## src/rtl/pht_access_scheduler.sv

```systemverilog
// pht_access_scheduler
//   Arbitrates a single-port pattern-history table (PHT) of 2-bit saturating
//   counters between decode-stage prediction lookups and EX-stage resolution
//   feedback. Feedback is queued in a small FIFO and applied as a read/modify/
//   write pair. A starvation counter forces pending updates through when
//   lookups monopolise the table. After reset the whole table is swept to
//   weakly-not-taken before any access is allowed.
//
// Ports
//   clk, rst                 clock, asynchronous active-high reset
//   req_valid, req_pc        prediction request from decode
//   req_ready                lookup granted this cycle (combinational)
//   pred_valid, pred_taken   prediction, one cycle after a grant
//   fb_valid, fb_pc, fb_taken  branch resolution feedback
//   fb_drop                  feedback discarded (FIFO full)
//   tbl_en, tbl_we, tbl_index, tbl_wdata, tbl_rdata   table port (1-cycle read)
//   init_done                table sweep finished
module pht_access_scheduler #(
  parameter int ADDR_WIDTH   = 32,
  parameter int INDEX_WIDTH  = 6,
  parameter int FIFO_DEPTH   = 4,
  parameter int STARVE_LIMIT = 4
) (
  input  logic                   clk,
  input  logic                   rst,
  input  logic                   req_valid,
  input  logic [ADDR_WIDTH-1:0]  req_pc,
  output logic                   req_ready,
  output logic                   pred_valid,
  output logic                   pred_taken,
  input  logic                   fb_valid,
  input  logic [ADDR_WIDTH-1:0]  fb_pc,
  input  logic                   fb_taken,
  output logic                   fb_drop,
  output logic                   tbl_en,
  output logic                   tbl_we,
  output logic [INDEX_WIDTH-1:0] tbl_index,
  output logic [1:0]             tbl_wdata,
  input  logic [1:0]             tbl_rdata,
  output logic                   init_done
);

  localparam int PTR_W    = (FIFO_DEPTH > 1) ? $clog2(FIFO_DEPTH) : 1;
  localparam int CNT_W    = $clog2(FIFO_DEPTH + 1);
  localparam int STV_W    = $clog2(STARVE_LIMIT + 1);
  localparam int TBL_SIZE = 2 ** INDEX_WIDTH;

  typedef enum logic [1:0] {INIT, RUN, UPD_WR} state_t;

  state_t                 state, state_next;
  logic [INDEX_WIDTH-1:0] sweep_idx;
  logic [INDEX_WIDTH:0]   fifo_mem [FIFO_DEPTH];  // {index, taken}
  logic [PTR_W-1:0]       head, tail;
  logic [CNT_W-1:0]       count;
  logic [STV_W-1:0]       starve_cnt;
  logic [INDEX_WIDTH-1:0] upd_idx;
  logic                   upd_taken;
  logic                   pred_valid_reg;
  logic                   init_done_reg;

  logic [INDEX_WIDTH-1:0] lookup_idx, fb_idx, head_idx;
  logic                   head_taken;
  logic                   fifo_full, fifo_empty, in_run;
  logic                   grant, pop, push;
  logic [1:0]             sat_val;

  // Only the index bits of the PCs are meaningful here.
  logic unused_pc_bits;
  assign unused_pc_bits = ^{req_pc[ADDR_WIDTH-1:INDEX_WIDTH+2], req_pc[1:0],
                            fb_pc[ADDR_WIDTH-1:INDEX_WIDTH+2], fb_pc[1:0]};

  assign lookup_idx = req_pc[INDEX_WIDTH+1:2];
  assign fb_idx     = fb_pc[INDEX_WIDTH+1:2];
  assign head_idx   = fifo_mem[head][INDEX_WIDTH:1];
  assign head_taken = fifo_mem[head][0];

  assign fifo_full  = (count == CNT_W'(FIFO_DEPTH));
  assign fifo_empty = (count == '0);
  assign in_run     = (state == RUN);

  // Lookups are held off when the FIFO is full so feedback is not lost, and
  // when an update has waited STARVE_LIMIT cycles.
  assign grant = in_run && req_valid && !fifo_full &&
                 (starve_cnt < STV_W'(STARVE_LIMIT));
  assign pop   = in_run && !grant && !fifo_empty;
  // A slot freed by this cycle's pop can be reused immediately.
  assign push  = fb_valid && (!fifo_full || pop);

  assign fb_drop    = fb_valid && !push;
  assign req_ready  = grant;
  assign pred_valid = pred_valid_reg;
  assign pred_taken = pred_valid_reg & tbl_rdata[1];
  assign init_done  = init_done_reg;

  always_comb begin
    sat_val = tbl_rdata;
    if (upd_taken) begin
      if (tbl_rdata != 2'b11) sat_val = tbl_rdata + 2'b01;
    end else begin
      if (tbl_rdata != 2'b00) sat_val = tbl_rdata - 2'b01;
    end
  end

  always_comb begin
    state_next = state;
    tbl_en     = 1'b0;
    tbl_we     = 1'b0;
    tbl_index  = '0;
    tbl_wdata  = 2'b00;
    case (state)
      INIT: begin
        // Outputs stay quiet while reset is held.
        if (!rst) begin
          tbl_en    = 1'b1;
          tbl_we    = 1'b1;
          tbl_index = sweep_idx;
          tbl_wdata = 2'b01;
        end
        if (sweep_idx == INDEX_WIDTH'(TBL_SIZE - 1)) state_next = RUN;
      end
      RUN: begin
        if (grant) begin
          tbl_en    = 1'b1;
          tbl_index = lookup_idx;
        end else if (pop) begin
          tbl_en     = 1'b1;
          tbl_index  = head_idx;
          state_next = UPD_WR;
        end
      end
      UPD_WR: begin
        tbl_en     = 1'b1;
        tbl_we     = 1'b1;
        tbl_index  = upd_idx;
        tbl_wdata  = sat_val;
        state_next = RUN;
      end
      default: state_next = INIT;
    endcase
  end

  always_ff @(posedge clk or posedge rst) begin
    if (rst) begin
      state          <= INIT;
      sweep_idx      <= '0;
      head           <= '0;
      tail           <= '0;
      count          <= '0;
      starve_cnt     <= '0;
      upd_idx        <= '0;
      upd_taken      <= 1'b0;
      pred_valid_reg <= 1'b0;
      init_done_reg  <= 1'b0;
    end else begin
      state          <= state_next;
      pred_valid_reg <= grant;
      if (state == INIT) begin
        sweep_idx <= sweep_idx + 1'b1;
        if (state_next == RUN) init_done_reg <= 1'b1;
      end
      if (in_run) begin
        if (pop || fifo_empty) starve_cnt <= '0;
        else if (starve_cnt < STV_W'(STARVE_LIMIT)) starve_cnt <= starve_cnt + 1'b1;
      end
      if (pop) begin
        upd_idx   <= head_idx;
        upd_taken <= head_taken;
        head      <= (head == PTR_W'(FIFO_DEPTH - 1)) ? '0 : head + 1'b1;
      end
      if (push) tail <= (tail == PTR_W'(FIFO_DEPTH - 1)) ? '0 : tail + 1'b1;
      case ({push, pop})
        2'b10:   count <= count + 1'b1;
        2'b01:   count <= count - 1'b1;
        default: count <= count;
      endcase
    end
  end

  // Storage carries no reset; the pointers define which entries are live.
  always_ff @(posedge clk) begin
    if (push) fifo_mem[tail] <= {fb_idx, fb_taken};
  end

endmodule

```

## config.mk

```make
export PLATFORM = ihp-sg13g2
export DESIGN_NAME = pht_access_scheduler
export DESIGN_NICKNAME = d
export VERILOG_FILES = /design/src/rtl/pht_access_scheduler.sv
export SDC_FILE = /design/constraint.sdc
export NUM_CORES = 1
export LEC_CHECK = 0
export BUFFER_PORTS_ARGS = -buffer_cell sg13g2_buf_2
export CORE_ASPECT_RATIO = 1.2
export CORE_MARGIN = 20
export CORE_UTILIZATION = 30
export DETAILED_ROUTE_END_ITERATION = 10
export GPL_ROUTABILITY_DRIVEN = 0
export GPL_TIMING_DRIVEN = 0
export PLACE_DENSITY = 0.53
export SYNTH_ARGS = -nofsm -noshare
export SYNTH_HDL_FRONTEND = slang
export SYNTH_SLANG_ARGS = --single-unit
```

## constraint.sdc

```tcl
create_clock -name clk -period 1.3 [get_ports clk]
set_clock_uncertainty 0.05 [all_clocks]
set_input_delay 0.195 -clock clk [delete_from_list [all_inputs] [get_ports clk]]
set_output_delay 0.195 -clock clk [all_outputs]
set_load 0.005 [all_outputs]
```

---- After elaboration in Yosys (flattened, before gate mapping) ----
Memories as Yosys holds them, arrays and structs flattened.
Cells that the tools add are included.
word-level totals
  output and inout port bits .............. 15
  input bits .............................. 71
  memories kept ........................... 1
  word-level logic and storage cells ...... 76
  latch bits .............................. 0
  bits in registers ....................... 27
  RAM bits ................................ 28
  memory bits (read-only) ................. 0
memory list
  memory    depth  width  read ports  clocked after memory_dff  wr ports  RTL line  source
  fifo_mem  4      7      1           0                         1         52        logic [INDEX_WIDTH:0] fifo_mem [FIFO_DEPTH];
cells by class
  $lt $le $gt $ge ......................... 1
  multiplexer cells ....................... 25
  equal/unequal tests ..................... 10
  divide/modulo/power cells ............... 0
  add/sub/neg operators ................... 8
  reductions and logical operators ........ 20
  shift operators ......................... 0
  $mul .................................... 0
  bitwise logic cells ..................... 1
operators with widths
  kind                                                                 number
  6-bit 2-to-1 mux                                                     3
  6-bit one-hot mux with 3 select lines                                1
  2-bit 2-to-1 mux                                                     8
  2-bit == test (second input constant)                                4
  1-bit logical AND                                                    7
  2-bit by 1-bit adder with 2-bit output (second input constant)       3
  3-bit by 1-bit adder with 3-bit output (second input constant)       2
  6-bit by 1-bit adder with 6-bit output (second input constant)       1
  2-bit by 1-bit == test with 1-bit output (second input constant)     3
  6-bit == test (second input constant)                                1
  1-bit 2-to-1 mux                                                     6
  3-bit 2-to-1 mux                                                     2
  2-bit one-hot mux with 3 select lines                                1
  3-bit one-hot mux with 2 select lines                                1
  2-bit nonzero test                                                   3
  1-bit zero test                                                      4
  2-bit one-hot mux with 2 select lines                                1
  2-bit AND reduction                                                  2
  3-bit == test (second input constant)                                1
  3-bit zero test                                                      1
  3-bit less-than comparator (second input constant)                   1
  1-bit one-hot mux with 3 select lines                                1
  3-bit by 1-bit subtractor with 3-bit output (second input constant)  1
  2-bit zero test                                                      1
  other kinds (5)                                                      6

---- Depth between registers and ports, before layout ----
  depth after elaboration ................. 12
  depth in mapped cells ................... 7
  depth with buffers taken out ............ 4

---- Worst setup path after synthesis ----
Ideal clock, no wire load.
  kind .................................... in2out
  start point ............................. input port rst
  end point ............................... output port tbl_index[0]
  required time ........................... 1.055 ns
  data arrival time ....................... 0.992 ns
  setup slack ............................. 0.063 ns
  stages .................................. 4
  path buffers ............................ 0
  cells stage by stage .................... inv_1 -> nand3_1 -> a21o_1 -> nand3_1
between the ends
  word-level cells in the longest chain between the ends .. 2
ends and longest elaborated chain
  what                                   RTL line  source
  start: declaration                     25        input logic rst,
  6-bit 2-to-1 mux                       113       if (!rst) begin
  6-bit one-hot mux with 3 select lines  110       case (state)
  end: declaration                       37        output logic [INDEX_WIDTH-1:0] tbl_index,
Every way passes these cells.

---- Final worst setup path ----
  start point ............................. register state[0]
  end point ............................... output port tbl_index[0]
between the ends
  word-level cells in the longest chain between the ends .. 10
  elaborated cells between the ends (all ways) .. 12
  classes of those cells .................. eq/ne (2); mux (3); reduce/logical (7)
ends and longest elaborated chain
  what                                      RTL line  source
  start: declaration                        50        state_t state, state_next;
  start signal: assignment                  155       state <= state_next;
  2-bit by 1-bit == test with 1-bit output  79, 110
  1-bit logical AND (3 in a row)            83        assign grant = in_run && req_valid && !fifo_full &&
  1-bit zero test                           85        assign pop = in_run && !grant && !fifo_empty;
  1-bit logical AND (2 in a row)            85
  6-bit 2-to-1 mux                          125       end else if (pop) begin
  6-bit 2-to-1 mux                          122       if (grant) begin
  6-bit one-hot mux with 3 select lines *   110
Mark *: on every way between the ends. The rest lies on a longest branch, timed or not.

==> metrics.txt <==
nature of the critical path endpoint=output pin; Post-Layout Cell Count=360; largest registers=fifo_mem (28), sweep_idx (6), upd_idx (6); Worst Hold Path Cells=2; Core ar.=16000 sq um; initial antenna violation count=0; number of max-slew violations in the final report=0; total design power=6.42 mW; Post-Syn Area=5010 sq um; wire length of the first global-routing pass=14.4 mm; Total Nets Final=432; TritonCTS clock tree=built; top-count cell post-synth=dfrbpq_1; total wire length after detailed routing=9.52 mm; Die Span X=158 um; violated checks=negative setup slack; post-place instance area=5600 sq um; pins over their fanout limit=0; net switching power=1.49 mW; kind of critical path=reg2out; Critical path origin=state[0]; CP peak stage delay=0.21 ns; post-synthesis xor/xnor area fraction=3.48%; Site Rows=36; port buffer count=33; remaining max-slew budget at the tightest pin=90.0%; Initial DRT Pass Iterations=4; dominant combinational cell family by area after synthesis=multiplexers; Detailed Place HPWL=6.80 mm; most frequent cells after synthesis=dfrbpq_1, mux2_1, nand3_1; sequential-to-total area share from yosys stat=53.8%; cell area after layout=6200 sq um; Clock Tree Root=buf_4; static leakage power=647 nW; per-instance average area after synthesis=20.4 sq um; clock sinks=55; Iteration-0 DRC Markers=108; minimum clock period=1.38 ns; crit path launch type=flip-flop; cell type contributing the most total cell area after synthesis=dfrbpq_1; internal power summed over all cells=4.93 mW; Clock Power Share=9.9%; worst-path maximum fanout=6; Fillers=1006; source of the worst hold timing path=fb_pc[5]; number of nets with antenna violations after detailed routing=0; combined global-route utilization of all metal layers=4.58%; post-detailed-route DRC marker count=0; final core area utilization=38.8%; vias in the first global route=2152; simple-gate share of the synthesized area=15.0%; TritonCTS Buffers=9; Finish-stage setup viols=7; number of vias after detailed routing=2088; starting utilization of the core area=31.3%; maximum number of pins on one net before global-route repair=9; critical path, cell by cell=buf_8, buf_16, nor2b_2, buf_2, buf_8, nand3_1, nand3_1, buf_2; maximum resistive drop on vdd=26.4 mV; outcome=finished with violations; number of cells after detailed placement=319; number of synthesized register bits=55; max-capacitance violation count=0; synthesis-to-finish area growth=23.8%; Max H-tree Level=3; Vias/cell=5.80; final setup margin=-0.0831 ns; slew at the pin closest to its max-slew limit=0.251 ns; register share of total power=58.3%; power density over the cells=1030 nW/um^2; crit path DAT=1.14 ns; proportion of layout cells with a drive suffix above 1=23.6%; reg-to-reg critical path startpoint=state[0]; total of hold buffers inserted after clock tree synthesis=0; complex-gate fraction of the synthesized area=5.58%; switching portion of total power=23.2%; count of warnings emitted by yosys=1; die span in y=182 um; top flip-flop cell by instance count after synthesis=dfrbpq_1; residual overflow from global routing=0; overall die area=28700 sq um; length in cells of the worst reg-to-reg path=8; f_max=723 MHz; average routed wire per standard cell=26.4 um; proportion of synthesized area in mux cells=16.9%; maximum buffer depth of the clock tree=2; most flop-heavy register=fifo_mem; insertion delay to the later sink of the worst-skew pair=0.24 ns; critical path required time=1.05 ns; # diodes=0; dominant cells by area after synthesis=dfrbpq_1, mux2_1, mux4_1; number of tap instances=0; number of failing hold endpoints at the final stage=0; unrepaired setup endpoints after global routing=true; worst hold path type=in2reg; share of power burned in combinational logic=31.7%; Worst-path clk slew=0.05 ns; Post-Route Hold Slack=0.120 ns; area share of the leading cell type in the synthesized netlist=53.8%; ratio of final minimum period to clock period=106%; num ports=86; Gate Count Post-Synth=246; flip-flop count of the largest register after layout=28; slowest library cell on the worst path=dfrbpq_2; number of library cell types mapped by synthesis=27
-- cell type report --
class / count / area, sq um / share of cell area, %
clock buffers: 9 / 131 / 2.11
clock inverters: 1 / 5.44 / 0.0877
tie cells: 28 / 203 / 3.28
plain buffers: 9 / 154 / 2.49
inverters: 14 / 78.0 / 1.26
repair buffers: 83 / 844 / 13.6
flip-flops and latches: 55 / 2700 / 43.6
multi-input cells: 161 / 2080 / 33.6
-- metal layers --
layer	track usage (%)	vias to the layer above	routed length (um)
Metal1	-	1113	-
Metal2	12.3	932	5510
Metal3	6.60	43	3830
Metal4	0	0	181
Metal5	0	-	0
-- power by group through the flow --
stage | Sequential (mW) | Clock, mW | Combinational, mW
3_5_place_dp | 3.72 | 0 | 1.87
2_1_floorplan | 3.63 | 0 | 1.43
4_1_cts | 3.70 | 0.658 | 2.04
5_1_grt | 3.82 | 0.720 | 2.22
6_report | 3.74 | 0.637 | 2.04
3_3_place_gp | 3.71 | 0 | 1.81
-- cells by family after synthesis --
kind of cell | after synthesis
AND/OR/NAND/NOR | 82
flip-flops | 55
multiplexers | 39
buffers and inverters | 29
AO/OA/AOI/OAI | 28
XOR/XNOR | 12
other | 1
-- stage by stage --
| stage | TNS, ns | setup slack (ns) |
|---|---|---|
| global route | -1.10 | -0.182 |
| floorplan | 0 | 0.0629 |
| CTS | -1.79 | -0.283 |
| global placement | -2.40 | -0.395 |
| finish | -0.430 | -0.0831 |
| detailed placement | -8.58 | -0.516 |
-- cell usage in the layout, fill, tap and decap left out, types with 3 or more instances in the layout --
cell / count
xor2_1: 5
mux2_1: 31
nand3_1: 29
buf_4: 13
nor2_2: 3
buf_2: 43
dfrbpq_1: 50
and4_1: 4
nand2_1: 15
tiehi: 28
nor2_1: 6
and2_1: 4
mux4_1: 7
dfrbpq_2: 5
inv_1: 14
o21ai_1: 14
nand2b_1: 4
a21oi_1: 6
buf_1: 34
nor3_1: 3
buf_8: 9
nand4_1: 4
xnor2_1: 7
a21o_1: 7
-- path summary, 6_finish.rpt --
path / end / slack, ns
worst max register to register: fifo_mem[1][1] / 0.06
worst max-delay path: tbl_index[0] / -0.08
worst min register to register: init_done / 0.24
max in group asynchronous: count[2] / 0.61
worst min-delay path: fifo_mem[2][4] / 0.12
min in group asynchronous: state[0] / 0.32
-- worst max-delay path: cells and delay by family, from the launching register on --
kind / cells / cell delay (ns)
buffers and inverters: 5 / 0.41
AND/OR/NAND/NOR: 3 / 0.30
flip-flops: 1 / 0.21
-- repair_timing --
item,in CTS,in global routing
setup buffers,18,22
endpoints found under the setup margin,55,50
pin swaps,5,10
resized for setup,28,31
Note: power is estimated with default switching activity, not from simulation.
